==> src/rtl/sync_fifo_v2_if.sv <==
// Handshake and status bundle for sync_fifo_v2: the producer/consumer side
// drives the master modport, the FIFO implements the slave modport.
interface sync_fifo_v2_if #(
  parameter int unsigned WIDTH = 8,
  parameter int unsigned DEPTH = 16
);
  localparam int unsigned CntW = $clog2(DEPTH + 1);

  logic             wr_en;
  logic [WIDTH-1:0] din;
  logic             rd_en;
  logic             clr_err;
  logic [WIDTH-1:0] dout;
  logic             dout_valid;
  logic             full;
  logic             empty;
  logic             almost_full;
  logic             almost_empty;
  logic [CntW-1:0]  count;
  logic             overflow;
  logic             underflow;

  modport master (
    output wr_en, din, rd_en, clr_err,
    input  dout, dout_valid, full, empty, almost_full, almost_empty, count, overflow, underflow
  );

  modport slave (
    input  wr_en, din, rd_en, clr_err,
    output dout, dout_valid, full, empty, almost_full, almost_empty, count, overflow, underflow
  );
endinterface

==> src/rtl/sync_fifo_v2.sv <==
// Parametrised single-clock FIFO with programmable almost-full/empty thresholds,
// sticky overflow/underflow flags and a choice of registered-read or FWFT output.
module sync_fifo_v2 #(
  parameter int unsigned WIDTH    = 8,
  parameter int unsigned DEPTH    = 16,
  parameter int unsigned AF_LEVEL = DEPTH - 2,
  parameter int unsigned AE_LEVEL = 2,
  parameter bit          FWFT     = 1'b0
) (
  input  logic           clk,
  input  logic           rst,
  sync_fifo_v2_if.slave  fifo_io
);

  localparam int unsigned PtrW = (DEPTH > 1) ? $clog2(DEPTH) : 1;
  localparam int unsigned CntW = $clog2(DEPTH + 1);
  localparam logic [PtrW-1:0] PtrMax = PtrW'(DEPTH - 1);

  logic [WIDTH-1:0] mem_q [DEPTH];
  logic [PtrW-1:0]  wr_ptr_q, wr_ptr_d;
  logic [PtrW-1:0]  rd_ptr_q, rd_ptr_d;
  logic [CntW-1:0]  count_q, count_d;
  logic             ovf_q, ovf_d;
  logic             udf_q, udf_d;

  logic full, empty;
  logic wa, ra;

  assign full  = (count_q == CntW'(DEPTH));
  assign empty = (count_q == '0);
  assign wa    = fifo_io.wr_en & ~full;
  assign ra    = fifo_io.rd_en & ~empty;

  // Explicit wrap so non-power-of-two depths never index past the array.
  always_comb begin
    wr_ptr_d = wr_ptr_q;
    rd_ptr_d = rd_ptr_q;
    if (wa) begin
      wr_ptr_d = (wr_ptr_q == PtrMax) ? '0 : wr_ptr_q + PtrW'(1);
    end
    if (ra) begin
      rd_ptr_d = (rd_ptr_q == PtrMax) ? '0 : rd_ptr_q + PtrW'(1);
    end
  end

  always_comb begin
    count_d = count_q;
    unique case ({wa, ra})
      2'b10:   count_d = count_q + CntW'(1);
      2'b01:   count_d = count_q - CntW'(1);
      default: count_d = count_q;
    endcase
  end

  // A new offence in the same cycle as clr_err keeps the flag set.
  always_comb begin
    ovf_d = ovf_q;
    udf_d = udf_q;
    if (fifo_io.clr_err) begin
      ovf_d = 1'b0;
      udf_d = 1'b0;
    end
    if (fifo_io.wr_en && full) begin
      ovf_d = 1'b1;
    end
    if (fifo_io.rd_en && empty) begin
      udf_d = 1'b1;
    end
  end

  always_ff @(posedge clk) begin
    if (rst) begin
      wr_ptr_q <= '0;
      rd_ptr_q <= '0;
      count_q  <= '0;
      ovf_q    <= 1'b0;
      udf_q    <= 1'b0;
    end else begin
      wr_ptr_q <= wr_ptr_d;
      rd_ptr_q <= rd_ptr_d;
      count_q  <= count_d;
      ovf_q    <= ovf_d;
      udf_q    <= udf_d;
    end
  end

  always_ff @(posedge clk) begin
    if (!rst && wa) begin
      mem_q[wr_ptr_q] <= fifo_io.din;
    end
  end

  assign fifo_io.full         = full;
  assign fifo_io.empty        = empty;
  assign fifo_io.almost_full  = (count_q >= CntW'(AF_LEVEL));
  assign fifo_io.almost_empty = (count_q <= CntW'(AE_LEVEL));
  assign fifo_io.count        = count_q;
  assign fifo_io.overflow     = ovf_q;
  assign fifo_io.underflow    = udf_q;

  if (FWFT) begin : g_fwft
    assign fifo_io.dout       = empty ? '0 : mem_q[rd_ptr_q];
    assign fifo_io.dout_valid = ~empty;
  end else begin : g_std
    logic [WIDTH-1:0] dout_q;
    logic             dout_valid_q;

    always_ff @(posedge clk) begin
      if (rst) begin
        dout_q       <= '0;
        dout_valid_q <= 1'b0;
      end else begin
        dout_valid_q <= ra;
        if (ra) begin
          dout_q <= mem_q[rd_ptr_q];
        end
      end
    end

    assign fifo_io.dout       = dout_q;
    assign fifo_io.dout_valid = dout_valid_q;
  end

  a_count_range: assert property (@(posedge clk) disable iff (rst) count_q <= CntW'(DEPTH));
  a_wr_ptr_range: assert property (@(posedge clk) disable iff (rst) 32'(wr_ptr_q) < DEPTH);
  a_rd_ptr_range: assert property (@(posedge clk) disable iff (rst) 32'(rd_ptr_q) < DEPTH);

endmodule

==> src/flat_wrapper.sv <==
// flat-port wrapper written by rule: the top's interface ports become plain ports
module sync_fifo_v2_flat 
#(
  parameter int unsigned WIDTH    = 8,
  parameter int unsigned DEPTH    = 16,
  parameter int unsigned AF_LEVEL = DEPTH - 2,
  parameter int unsigned AE_LEVEL = 2,
  parameter bit          FWFT     = 1'b0
)
  (clk, rst, fifo_io_wr_en, fifo_io_din, fifo_io_rd_en, fifo_io_clr_err, fifo_io_dout, fifo_io_dout_valid, fifo_io_full, fifo_io_empty, fifo_io_almost_full, fifo_io_almost_empty, fifo_io_count, fifo_io_overflow, fifo_io_underflow);
  sync_fifo_v2_if #(.WIDTH(WIDTH), .DEPTH(DEPTH)) fifo_io_i ();
  input  logic clk;
  input  logic rst;
  input wire logic [$bits(fifo_io_i.wr_en)-1:0] fifo_io_wr_en;
  input wire logic [$bits(fifo_io_i.din)-1:0] fifo_io_din;
  input wire logic [$bits(fifo_io_i.rd_en)-1:0] fifo_io_rd_en;
  input wire logic [$bits(fifo_io_i.clr_err)-1:0] fifo_io_clr_err;
  output wire logic [$bits(fifo_io_i.dout)-1:0] fifo_io_dout;
  output wire logic [$bits(fifo_io_i.dout_valid)-1:0] fifo_io_dout_valid;
  output wire logic [$bits(fifo_io_i.full)-1:0] fifo_io_full;
  output wire logic [$bits(fifo_io_i.empty)-1:0] fifo_io_empty;
  output wire logic [$bits(fifo_io_i.almost_full)-1:0] fifo_io_almost_full;
  output wire logic [$bits(fifo_io_i.almost_empty)-1:0] fifo_io_almost_empty;
  output wire logic [$bits(fifo_io_i.count)-1:0] fifo_io_count;
  output wire logic [$bits(fifo_io_i.overflow)-1:0] fifo_io_overflow;
  output wire logic [$bits(fifo_io_i.underflow)-1:0] fifo_io_underflow;
  assign fifo_io_i.wr_en = fifo_io_wr_en;
  assign fifo_io_i.din = fifo_io_din;
  assign fifo_io_i.rd_en = fifo_io_rd_en;
  assign fifo_io_i.clr_err = fifo_io_clr_err;
  assign fifo_io_dout = fifo_io_i.dout;
  assign fifo_io_dout_valid = fifo_io_i.dout_valid;
  assign fifo_io_full = fifo_io_i.full;
  assign fifo_io_empty = fifo_io_i.empty;
  assign fifo_io_almost_full = fifo_io_i.almost_full;
  assign fifo_io_almost_empty = fifo_io_i.almost_empty;
  assign fifo_io_count = fifo_io_i.count;
  assign fifo_io_overflow = fifo_io_i.overflow;
  assign fifo_io_underflow = fifo_io_i.underflow;
  sync_fifo_v2 #(.WIDTH(WIDTH), .DEPTH(DEPTH), .AF_LEVEL(AF_LEVEL), .AE_LEVEL(AE_LEVEL), .FWFT(FWFT)) u_core (.clk(clk), .rst(rst), .fifo_io(fifo_io_i));
endmodule
==> config.mk <==
export PLATFORM = ihp-sg13g2
export DESIGN_NAME = sync_fifo_v2_flat
export DESIGN_NICKNAME = d
export VERILOG_FILES = /design/src/rtl/sync_fifo_v2_if.sv /design/src/rtl/sync_fifo_v2.sv /design/src/flat_wrapper.sv
export SDC_FILE = /design/constraint.sdc
export NUM_CORES = 1
export LEC_CHECK = 0
export BUFFER_PORTS_ARGS = -buffer_cell sg13g2_buf_2
export CAP_MARGIN = 20
export CORE_MARGIN = 20
export CORE_UTILIZATION = 55
export CTS_CLUSTER_DIAMETER = 50
export CTS_CLUSTER_SIZE = 4
export DETAILED_ROUTE_END_ITERATION = 7
export GPL_TIMING_DRIVEN = 0
export PLACE_DENSITY = 0.86
export SLEW_MARGIN = 20
export SYNTH_ARGS = -nofsm -noshare
export SYNTH_HDL_FRONTEND = slang
export SYNTH_SLANG_ARGS = --single-unit
==> constraint.sdc <==
create_clock -name clk -period 1.05 [get_ports clk]
set_input_delay 0.21 -clock clk [delete_from_list [all_inputs] [get_ports clk]]
set_output_delay 0.21 -clock clk [all_outputs]
set_load 0.01 [all_outputs]
==> results.md, run 1 <==
* # IOs at 33
* Crit path max-delay cell type: dfrbpq_2
* Required time worst endpoint at 1.30 ns
* Slew margin rel. at 90.6%
* Area after DPL at 14800 sq um
* Post-synthesis mux area share at 27.7%
* Slew @ Worst Pin at 0.236 ns
* Pleak at 546 nW
* ANT nets after route at 0
* Switching Share at 20.0%
* Setup ws final at -0.238 ns
* Max Cap Viol at 0
* GP Congestion at 0.515
* Layout cell share with drive strength beyond 1 at 21.4%
* Number of global-route vias before repair at 5412
* Final instance area at 17300 sq um
* Avg Cell Area, Syn at 24.9 sq um
* Clk Tree Root Cell: buf_8
* CTS Sinks at 152
* Cells after synthesis at 528
* Grt ovf at 0
* Die Wd at 195 microns
* Layout area overhead at 31.6%
* Worst vdd ir at 9810 uV
* Number of hold violations in the final report at 0
* CP arrival at 1.54 ns
* Pre-CTS WS at -1.08 ns
* Post-synth top cells: dfrbpq_1, mux2_1, mux4_1
* Synthesized flop and latch total at 152
* Hold WS at 0.0834 ns
* Yosys top cell area share at 56.5%
* Initial Util at 56.4%
* Tightest Hold Check Type: primary input to register
* Clock power share at 35.4%
* Crit Path Max Fanout at 8
* Tapcell Cnt at 0
* Critical path class: register to register
* CTS Buf Count at 49
* Synth cell types at 29
* Post-synthesis sequential area ratio at 56.5%
* Max Slew Vio Count at 0
* Largest net degree at the start of global routing at 17
* P_sw at 0.00374 W
* Setup TNS Final at -26.62 ns
* Internal power at 0.0149 W
* Die Y at 195 microns
* Comb power frac at 16.9%
* Placed cells at 727
* Vias at 5233
* Fin crit period at 1.29 ns
* Peak Freq at 776 MHz
* Cell Count, Final, Fillers Out at 822
* Routed Metal4 length at 1940 microns
* Clk_skew at 0.00517 ns
* CP top delay family: buffers and inverters
* Max-fanout violation count at 1
* # DRC at 0
* Cell taking the most area after synthesis: dfrbpq_1
* Period utilisation layout at 123%
* PwrDens at 1080 nW/um^2
* GRT Util Overall at 10.1%
* CTS tree: done
* Clock slew at reported path FFs at 0.03 ns
* Most frequent cell after synthesis: dfrbpq_1
* Largest family of logic cells by synthesized area: multiplexers
* Row count at 40
* Core area at 23400 sq um
* # port buffers at 22
* Compound-gate portion of the synthesized area at 4.29%
* Endpoints failing setup at 150
* Setup crit end kind: register
* RSZ-0062 raised after global routing: yes
* Clk buf depth at 3
* Wire length on Metal2 at 15100 microns
* Total Nets Final at 829
* Top post-synthesis cells by area: dfrbpq_1, mux2_1, mux4_1
* Yosys warning count at 1
* XOR/XNOR Fraction of Synth Area at 0.220%
* CP startpoint kind: register
* Wire length per cell at 35.2 microns
* Vias per cell at 6.37
* H-tree depth at 5
* Hold Path Origin: fifo_io_wr_en
* CP cell instances: nor4_2 > a21oi_2 > buf_8 > buf_16 > nand3_1 > buf_8 > buf_16 > mux2_1
* Buf+Inv Stages, Crit Path at 4
* DP Wirelength at 18800 microns
* Diode count at 0
* WL Metal3 at 11900 microns
* Main flop type after synthesis: dfrbpq_1
* Simple-gate area share of the yosys netlist at 5.58%
* Worst Setup SP: u_core.fifo_io.count[1]$_SDFFE_PP0P_
* Cell area after synthesis at 13200 sq um
* Failing checks: fanout limit, setup timing
* DRT Wirelength at 29000 microns
* Clock Latency Late Sink at 0.37 ns
* Antenna violations before repair at 0
* Reg2reg start: u_core.fifo_io.count[1]$_SDFFE_PP0P_
* Status: finished, violations left
* Die area at 37900 sq um
* Crit-path max cell delay at 0.21 ns
* Global-route wire length before repair at 42600 microns
* Seq pwr share at 47.8%
* 1st-pass router iterations at 4
* DR iter-0 viols at 337
area by class of cell:
cell class              count  area, sq um
tie cells                 152         1100
plain buffers              57          836
clock inverters             8         43.5
flip-flops and latches    152         7460
fillers                   829         6040
inverters                  10         61.7
multi-input cells         303         5130
repair buffers             91         1190
clock buffers              49         1500
what timing repair did:
item	in CTS	in global routing
setup buffers	23	22
hold buffers	0	0
hold endpoints to repair	0	0
gates cloned	0	0
resized for setup	85	28
endpoints found under the setup margin	152	153
pin swaps	17	22
registers in the layout, summed over array words and instances, names as in the netlist:
| signal | cells |
|---|---|
| u_core.mem_q | 128 |
| u_core.fifo_io.dout | 8 |
| u_core.fifo_io.underflow | 1 |
| u_core.wr_ptr_q | 4 |
| u_core.rd_ptr_q | 4 |
| u_core.fifo_io.overflow | 1 |
| u_core.fifo_io.count | 5 |
| u_core.fifo_io.dout_valid | 1 |
stage by stage:
stage,total power (W),utilization [%]
6_report,0.0187,74.1
5_1_grt,0.0191,74.1
4_1_cts,0.0184,73.1
3_5_place_dp,0.0114,63.3
3_3_place_gp,0.0112,62.5
2_1_floorplan,0.0106,-
placed cells by master (no fill, tap or decap), drive strengths merged:
cell type	n
nand2b	1
mux2	134
nor2b	7
nand3	15
and2	3
nand2	12
buf	197
or3	1
or2	4
a21oi	15
xnor2	2
nand4	6
nor2	17
o21ai	10
nand3b	2
nor4	5
nor3	6
a22oi	19
a21o	10
tiehi	152
inv	18
or4	2
dfrbpq	152
mux4	32
worst paths after layout:
| check | end | slack, ns | depth (start not counted) |
|---|---|---|---|
| setup / recovery | u_core.mem_q[7][2]$_DFFE_PP_ | -0.24 | 8 |
| hold / removal | u_core.fifo_io.overflow$_SDFFE_PP0P_ | 0.08 | 3 |
| setup reg to reg | u_core.mem_q[7][2]$_DFFE_PP_ | -0.24 | 8 |
| hold reg to reg | u_core.fifo_io.dout[1]$_SDFFE_PP0P_ | 0.30 | 2 |
power by group through the flow:
| stage | logic, W | registers, W | clock network, W |
|---|---|---|---|
| final | 0.00315 | 0.00891 | 0.00660 |
| after global routing | 0.00329 | 0.00895 | 0.00688 |
| after CTS | 0.00297 | 0.00888 | 0.00658 |
| after detailed placement | 0.00247 | 0.00893 | 0 |
| after global placement | 0.00233 | 0.00889 | 0 |
| after floorplan | 0.00174 | 0.00888 | 0 |
cells by family after synthesis:
logic type,Yosys count
muxes,166
DFF,152
and+or+nand+nor,81
buffers and inverters,72
AOI/OAI and AO/OA,54
xor gates and xnor gates,2
other,1
per-layer routing:
layer | global-route usage, % | share of wire [%] | up-vias
Metal2 | 26.1 | 52 | 2488
Metal4 | 0.954 | 6.7 | 0
Metal1 | - | - | 2512
Metal5 | 0 | 0 | -
Metal3 | 14.8 | 41 | 233
tightest hold or removal path, delay by kind of cell:
kind / cells / cell delay [ns]
AO/OA/AOI/OAI: 1 / 0.07
AND/OR/NAND/NOR: 1 / 0.05
buffers and inverters: 1 / 0.09
Note: power is estimated with default switching activity, not from simulation.
==> run 2, diff against run 1 <==
--- a/config.mk
+++ b/config.mk
@@ -7,2 +7,3 @@
 export LEC_CHECK = 0
+export ABC_AREA = 1
 export BUFFER_PORTS_ARGS = -buffer_cell sg13g2_buf_2
==> constraint.sdc (replaced) <==
create_clock -name clk -period 1.05 [get_ports clk]
set_input_delay 0.105 -clock clk [delete_from_list [all_inputs] [get_ports clk]]
set_output_delay 0.105 -clock clk [all_outputs]
set_load 0.02 [all_outputs]
==> run 2 against run 1 <==
  * The flow still finishes with violations (fanout limit, setup timing)
  * Cell count is 45% higher
  * Synthesized cell count is 50% higher
  * Setup slack worse by 0.28 ns
  * Synthesized area hardly changed
  * Clock skew is 0.0030 ns higher
  * Combinational power is 99% higher
  * Fmax is 18% lower
  * Register-to-register slack worse by 0.28 ns
  * Hold slack worse by 0.057 ns
  * Flip-flop and latch count stayed put
  * Largest cell class unchanged
==> results.md, run 2 <==
* # IOs at 33 (unchanged)
* Critical path class: register to register
* Crit Path Max Fanout at 6 (-2)
* Layout area overhead at 50.3%
* Max-fanout violation count at 1 (unchanged)
* Peak Freq at 636 MHz (-18%)
* # port buffers at 31 (+41%)
* Cells after synthesis at 793 (+50%)
* Largest family of logic cells by synthesized area: simple AND/OR/NAND/NOR gates
* Period utilisation layout at 150% (+27 points)
* CP startpoint kind: register
* DP Wirelength at 22100 microns (+17%)
* Most frequent cells in the layout: o21ai_1, tiehi, dfrbpq_1
* Most common cell after layout, fill and taps aside: o21ai_1
* Largest register FFs at 128 (unchanged)
* Clk_skew at 0.00814 ns (+0.00297 ns)
* Die area at 37900 sq um (about the same)
* CTS Buf Count at 49 (unchanged)
* R2R setup slack at -0.52 ns (-0.28 ns)
* Power, Total at 0.0227 W (+22%)
* Tapcell Cnt at 0 (unchanged)
* PwrDens at 1150 nW/um^2 (+6.7%)
* Most flop-heavy register: u_core.mem_q
* Hold Path Origin: rst
* Clk buf depth at 3 (unchanged)
* Vias at 8697 (+66%)
* Placed cells at 1024 (+41%)
* CTS tree: done
* Slew @ Worst Pin at 0.333 ns (+0.0975 ns)
* Cell area after synthesis at 13200 sq um (about the same)
* Number of global-route vias before repair at 7747 (+43%)
* DR iter-0 viols at 1423 (+320%)
* Grt ovf at 0 (unchanged)
* Setup TNS Final at -61.34 ns (-34.72 ns)
* Largest net degree at the start of global routing at 17 (unchanged)
* Status: finished, violations left
* Simple-gate area share of the yosys netlist at 20.6% (+15 points)
* Worst vdd ir at 27600 uV (+180%)
* Die Y at 195 microns (about the same)
* Clock Latency Late Sink at 0.38 ns (about the same)
* Pleak at 452 nW (-17%)
* Cell Count, Final, Fillers Out at 1193 (+45%)
* Synth cell types at 29 (unchanged)
* Setup crit end kind: register
* Main flop type after synthesis: dfrbpq_1
* Setup ws final at -0.522 ns (-0.284 ns)
* CP arrival at 1.77 ns (+0.23 ns)
* ANT nets after route at 0 (unchanged)
* Hold Path Depth at 3 (unchanged)
* Clock slew at reported path FFs at 0.03 ns (about the same)
* GRT Util Overall at 15.6% (+5.5 points)
* Diode count at 0 (unchanged)
* Top post-synthesis cells by area: dfrbpq_1, o21ai_1, nand2_1
* Post-synthesis mux area share at 0% (-28 points)
* Core area at 23300 sq um (-0.31%)
* Required time worst endpoint at 1.25 ns (-0.05 ns)
* Global-route wire length before repair at 65000 microns (+52%)
* Worst Setup SP: u_core.fifo_io.count[2]$_SDFFE_PP0P_
* Worst Hold End: u_core.fifo_io.underflow$_SDFFE_PP0P_
* Antenna violations before repair at 0 (unchanged)
* DRT Wirelength at 51400 microns (+77%)
* 1st-pass router iterations at 5 (+1)
* XOR/XNOR Fraction of Synth Area at 0.331% (+0.11 points)
* Cell taking the most area after synthesis: dfrbpq_1
* Failing checks: fanout limit, setup timing
* Max Cap Viol at 0 (unchanged)
* Yosys warning count at 1 (unchanged)
* Hold WS at 0.0265 ns (-0.0568 ns)
* Reg2reg start: u_core.fifo_io.count[2]$_SDFFE_PP0P_
* Vias per cell at 7.29 (+15%)
* Pre-CTS WS at -0.778 ns (+0.298 ns)
* Avg Cell Area, Syn at 16.6 sq um (-33%)
* Reg2Reg Depth at 10 (+2)
* Tightest Hold Check Type: primary input to register
* Die Wd at 195 microns (about the same)
* Yosys top cell area share at 56.6% (about the same)
* Post-synth top cells: o21ai_1, nand2_1, dfrbpq_1
* Wire length per cell at 43.0 microns (+22%)
* Number of hold violations in the final report at 0 (unchanged)
* Layout cell share with drive strength beyond 1 at 28.6% (+7.2 points)
* Row count at 40 (unchanged)
* Initial Util at 56.5% (+0.14 points)
* # DRC at 0 (unchanged)
* Fin crit period at 1.57 ns (+0.284 ns)
* Endpoints failing setup at 154 (+2.7%)
* Max Slew Vio Count at 0 (unchanged)
* Reg2Reg Capture Point: u_core.mem_q[8][4]$_DFFE_PP_
* RSZ-0062 raised after global routing: yes
* CTS Sinks at 152 (unchanged)
* Slew margin rel. at 86.7% (-3.9 points)
* Most frequent cell after synthesis: o21ai_1
* GP Congestion at 0.519 (+0.72%)
* H-tree depth at 5 (unchanged)
* Synthesized flop and latch total at 152 (unchanged)
* Compound-gate portion of the synthesized area at 16.3% (+12 points)
* Post-synthesis sequential area ratio at 56.6% (about the same)
* Total Nets Final at 1199 (+45%)
* Clk Tree Root Cell: buf_8
-- run 2: changes by cell type in the layout (fill, tap and decap cells not counted), sizes merged, moves of 32 or more --
cell	delta
nand3	+41
nand2	+168
mux2	-134
buf	+93
o21ai	+153
nand2b	+44
mux4	-32
-- run 2: final cells by class --
cell class | instances | area (sq um)
buffer | 48 | 793
fill | 628 | 3510
clock buffer | 50 | 1510
tie | 152 | 1100
inverter | 32 | 238
clock inverter | 8 | 43.5
sequential | 152 | 7460
timing repair buffer | 195 | 3440
multi-input combinational | 556 | 5200
-- run 2: worst max path at each step --
| stage | slack, ns | endpoint | depth (start not counted) |
|---|---|---|---|
| after floorplan | -0.20 | u_core.mem_q[7][7]$_DFFE_PP_ | 13 |
| after global placement | -0.51 | u_core.fifo_io.dout[3]$_SDFFE_PP0P_ | 7 |
| after detailed placement | -0.78 | u_core.fifo_io.dout[3]$_SDFFE_PP0P_ | 10 |
| after CTS | -0.30 | u_core.mem_q[6][3]$_DFFE_PP_ | 11 |
| after global routing | -0.58 | u_core.fifo_io.count[3]$_SDFFE_PP0P_ | 12 |
| final | -0.52 | u_core.mem_q[8][4]$_DFFE_PP_ | 10 |
-- run 2: kinds of logic (layout without fill, tap and decap cells) --
logic type      Yosys count  after routing
buf+inv                  84            333
simple gates            324            324
other cells               1            152
xor+xnor                  3              3
flops                   152            152
compound gates          229            229
-- run 2: metal layers --
metal	routed length (microns)	track usage, %
Metal5	363	0
Metal4	11800	5.32
Metal3	17200	20.2
Metal2	21900	40.1
-- run 2: stage by stage --
stage	util [%]	cell area, sq um
floorplan	-	14300
global placement	62.6	14600
detailed placement	64.1	14900
CTS	81.7	19000
global route	84.9	19800
finish	84.9	19800
-- run 2: critical path: stages, from the launching register on --
cell	delay, ns
dfrbpq_2	0.19
nor2_2	0.06
nand3_1	0.08
nand2_2	0.13
buf_2	0.12
nor4_2	0.15
buf_2	0.13
nand2_2	0.11
buf_8	0.14
buf_16	0.08
o21ai_1	0.20
-- run 2: power by group --
| part | internal [W] | switching [W] |
|---|---|---|
| Sequential | 0.00907 | 0.000458 |
| Combinational | 0.00285 | 0.00343 |
| Clock | 0.00456 | 0.00237 |
-- run 2: timing repair --
action / in CTS / in global routing
endpoints found under the hold margin: 3 / 1
gates cloned: 0 / 0
hold buffers: 2 / 1
setup buffers: 119 / 42
setup endpoints to repair: 152 / 155
resized for setup: 251 / 104
pin swaps: 44 / 32
==> run 3, diff against run 2 <==
CORE_MARGIN = not set   (was 20)
==> run 3 against run 2 <==
  * The run still ends with fanout limit, setup timing unresolved
  * Utilization rose by 1.5 points
  * Register-to-register slack got worse by 0.09 ns
  * Critical path depth rose by 3
  * Count of clock-buffer cells in the layout did not move
  * Combinational power rose by 4.5%
  * Via count rose by 3.9%
  * Sequential power barely moved
  * Critical endpoint is now u_core.mem_q[7][7]$_DFFE_PP_
  * Largest cell class unchanged
  * Largest power group unchanged
==> results.md, run 3 (synthesis results as in run 2) <==
* Most common cell after layout, fill and taps aside: o21ai_1
* Total Nets Final at 1223 (+2.0%)
* Failing checks: fanout limit, setup timing
* Clk buf depth at 3 (unchanged)
* Die Y at 190 microns (-2.6%)
* Period utilisation layout at 158% (+8.7 points)
* PwrDens at 1150 nW/um^2 (-0.31%)
* Most flop-heavy register: u_core.mem_q
* Initial Util at 56.5% (unchanged)
* Vias at 9040 (+3.9%)
* Placed cells at 1024 (unchanged)
* Clk Tree Root Cell: buf_8
* Required time worst endpoint at 1.24 ns (about the same)
* Grt ovf at 0 (unchanged)
* H-tree depth at 5 (unchanged)
* Clock slew at reported path FFs at 0.03 ns (about the same)
* Setup crit end kind: register
* Clock Latency Late Sink at 0.39 ns (about the same)
* Max Cap Viol at 0 (unchanged)
* DR iter-0 viols at 1447 (+1.7%)
* DRT Wirelength at 53000 microns (+3.3%)
* Global-route wire length before repair at 65000 microns (about the same)
* Vias per cell at 7.43 (+1.9%)
* # port buffers at 31 (unchanged)
* Antenna violations before repair at 0 (unchanged)
* Slew margin rel. at 85.6% (-1.2 points)
* CTS Buf Count at 49 (unchanged)
* # DRC at 0 (unchanged)
* Endpoints failing setup at 155 (+0.65%)
* Wire length per cell at 43.6 microns (+1.2%)
* Multi-input gate area at 5250 sq um (+1.0%)
* CTS tree: done
* Post-Route Utilization at 86.5% (+1.5 points)
* Crit Path Max Fanout at 8 (+2)
* Reg2Reg Depth at 13 (+3)
* 1st-pass router iterations at 7 (+2)
* R2R setup slack at -0.61 ns (-0.09 ns)
* Largest register FFs at 128 (unchanged)
* GRT Util Overall at 16.8% (+1.1 points)
* Setup ws final at -0.614 ns (-0.0910 ns)
* Row count at 40 (unchanged)
* CTS Sinks at 152 (unchanged)
* Reg2Reg Capture Point: u_core.mem_q[7][7]$_DFFE_PP_
* Final instance area at 20100 sq um (+1.8%)
* Slew @ Worst Pin at 0.362 ns (+0.0291 ns)
* Worst Setup SP: u_core.fifo_io.count[3]$_SDFFE_PP0P_
* Die Wd at 190 microns (-2.6%)
* Fill cells at 619 (-1.4%)
* Register area at 7460 sq um (unchanged)
* GP Congestion at 0.513 (-1.1%)
* Diode count at 0 (unchanged)
* CP arrival at 1.86 ns (+0.09 ns)
* Hold WS at 0.0264 ns (-0.000123 ns)
* Layout area overhead at 53.0%
* Fin crit period at 1.66 ns (+0.0910 ns)
* Crit path to: u_core.mem_q[7][7]$_DFFE_PP_
* Status: finished, violations left
* Critical path class: register to register
* Cell Count, Final, Fillers Out at 1217 (+2.0%)
* Max-fanout violation count at 1 (unchanged)
* Tightest Hold Check Type: primary input to register
* Clk_skew at 0.0180 ns (+0.00991 ns)
* Reg2reg start: u_core.fifo_io.count[3]$_SDFFE_PP0P_
* Worst vdd ir at 20500 uV (-26%)
* Area after DPL at 14900 sq um (unchanged)
* Max Slew Vio Count at 0 (unchanged)
* Pre-CTS WS at -0.750 ns (+0.0279 ns)
* # IOs at 33 (unchanged)
* RSZ-0062 raised after global routing: yes
* Die area at 36000 sq um (-5.1%)
* Most frequent cells in the layout: o21ai_1, tiehi, dfrbpq_1
* ANT nets after route at 0 (unchanged)
* Core area at 23300 sq um (unchanged)
* Number of hold violations in the final report at 0 (unchanged)
* Pleak at 438 nW (-3.2%)
* Peak Freq at 601 MHz (-5.5%)
* CP startpoint kind: register
* Largest net degree at the start of global routing at 17 (unchanged)
* DP Wirelength at 22100 microns (about the same)
* Tapcell Cnt at 0 (unchanged)
* Number of global-route vias before repair at 7865 (+1.5%)
* Layout cell share with drive strength beyond 1 at 30.5% (+1.9 points)
[run 3: cell count changes in the layout (fill, tap and decap cells not counted), moves of 2 or more]
cell	previous run	this run
buf_1	70	77
nand2_1	117	114
a21oi_1	25	18
nand2_2	63	66
a21oi_2	19	26
inv_1	32	30
buf_8	96	104
inv_2	3	5
buf_2	60	70
[run 3: timing repair]
item / 4_1_cts / 5_1_grt
resized for setup: 222 / 164
setup buffers: 120 / 62
pin swaps: 53 / 41
endpoints found under the hold margin: 2 / 0
hold buffers: 3 / 0
gates cloned: 0 / 0
endpoints found under the setup margin: 152 / 157
[run 3: power by group]
part | switching [W] | internal (W) | total, W
combinational | 0.00354 | 0.00301 | 0.00655
clock | 0.00240 | 0.00456 | 0.00696
sequential | 0.000488 | 0.00907 | 0.00956
total | 0.00643 | 0.0166 | 0.0231
[run 3: how the worst min path moves through the flow]
stage / from / end / slack [ns] / cells after the start
after floorplan: fifo_io_wr_en / u_core.fifo_io.overflow$_SDFFE_PP0P_ / 0.21 / 2
after global placement: u_core.mem_q[12][4]$_DFFE_PP_ / u_core.mem_q[12][4]$_DFFE_PP_ / 0.28 / 2
after detailed placement: u_core.mem_q[13][0]$_DFFE_PP_ / u_core.mem_q[13][0]$_DFFE_PP_ / 0.28 / 2
after CTS: rst / u_core.fifo_io.underflow$_SDFFE_PP0P_ / 0.005 / 3
after global routing: rst / u_core.fifo_io.underflow$_SDFFE_PP0P_ / -0.0006 / 3
final: rst / u_core.fifo_io.underflow$_SDFFE_PP0P_ / 0.03 / 3
[run 3: worst max-delay path, cell delays in order (launching register included)]
cell,delay [ns]
dfrbpq_2,0.21
nor2_2,0.05
nand3_1,0.07
nand2_2,0.12
nor2_2,0.10
inv_2,0.06
nor2_2,0.07
inv_2,0.06
nor2_2,0.12
buf_2,0.12
nand2_2,0.09
buf_8,0.11
buf_16,0.08
o21ai_1,0.23
[run 3: per-layer routing]
layer	GRT usage [%]	up-vias	wire length, microns
Metal5	0.0877	-	496
Metal4	6.33	90	12800
Metal3	20.9	1253	17600
Metal2	43.2	4199	22100
Metal1	-	3498	-
[run 3: per-stage QoR]
stage | total power [W] | setup TNS [ns]
floorplan | 0.0116 | -22.60
global placement | 0.0126 | -59.19
detailed placement | 0.0129 | -81.54
CTS | 0.0210 | -32.68
global route | 0.0235 | -77.40
finish | 0.0231 | -66.72
[run 3: cell type report]
type                       instances  share of cell area (%)
multi-input combinational        556                    26.1
clock inverter                     8                   0.216
sequential                       152                    37.0
timing repair buffer             218                    18.7
inverter                          32                    1.12
tie                              152                    5.48
clock buffer                      50                    7.50
buffer                            49                    3.92
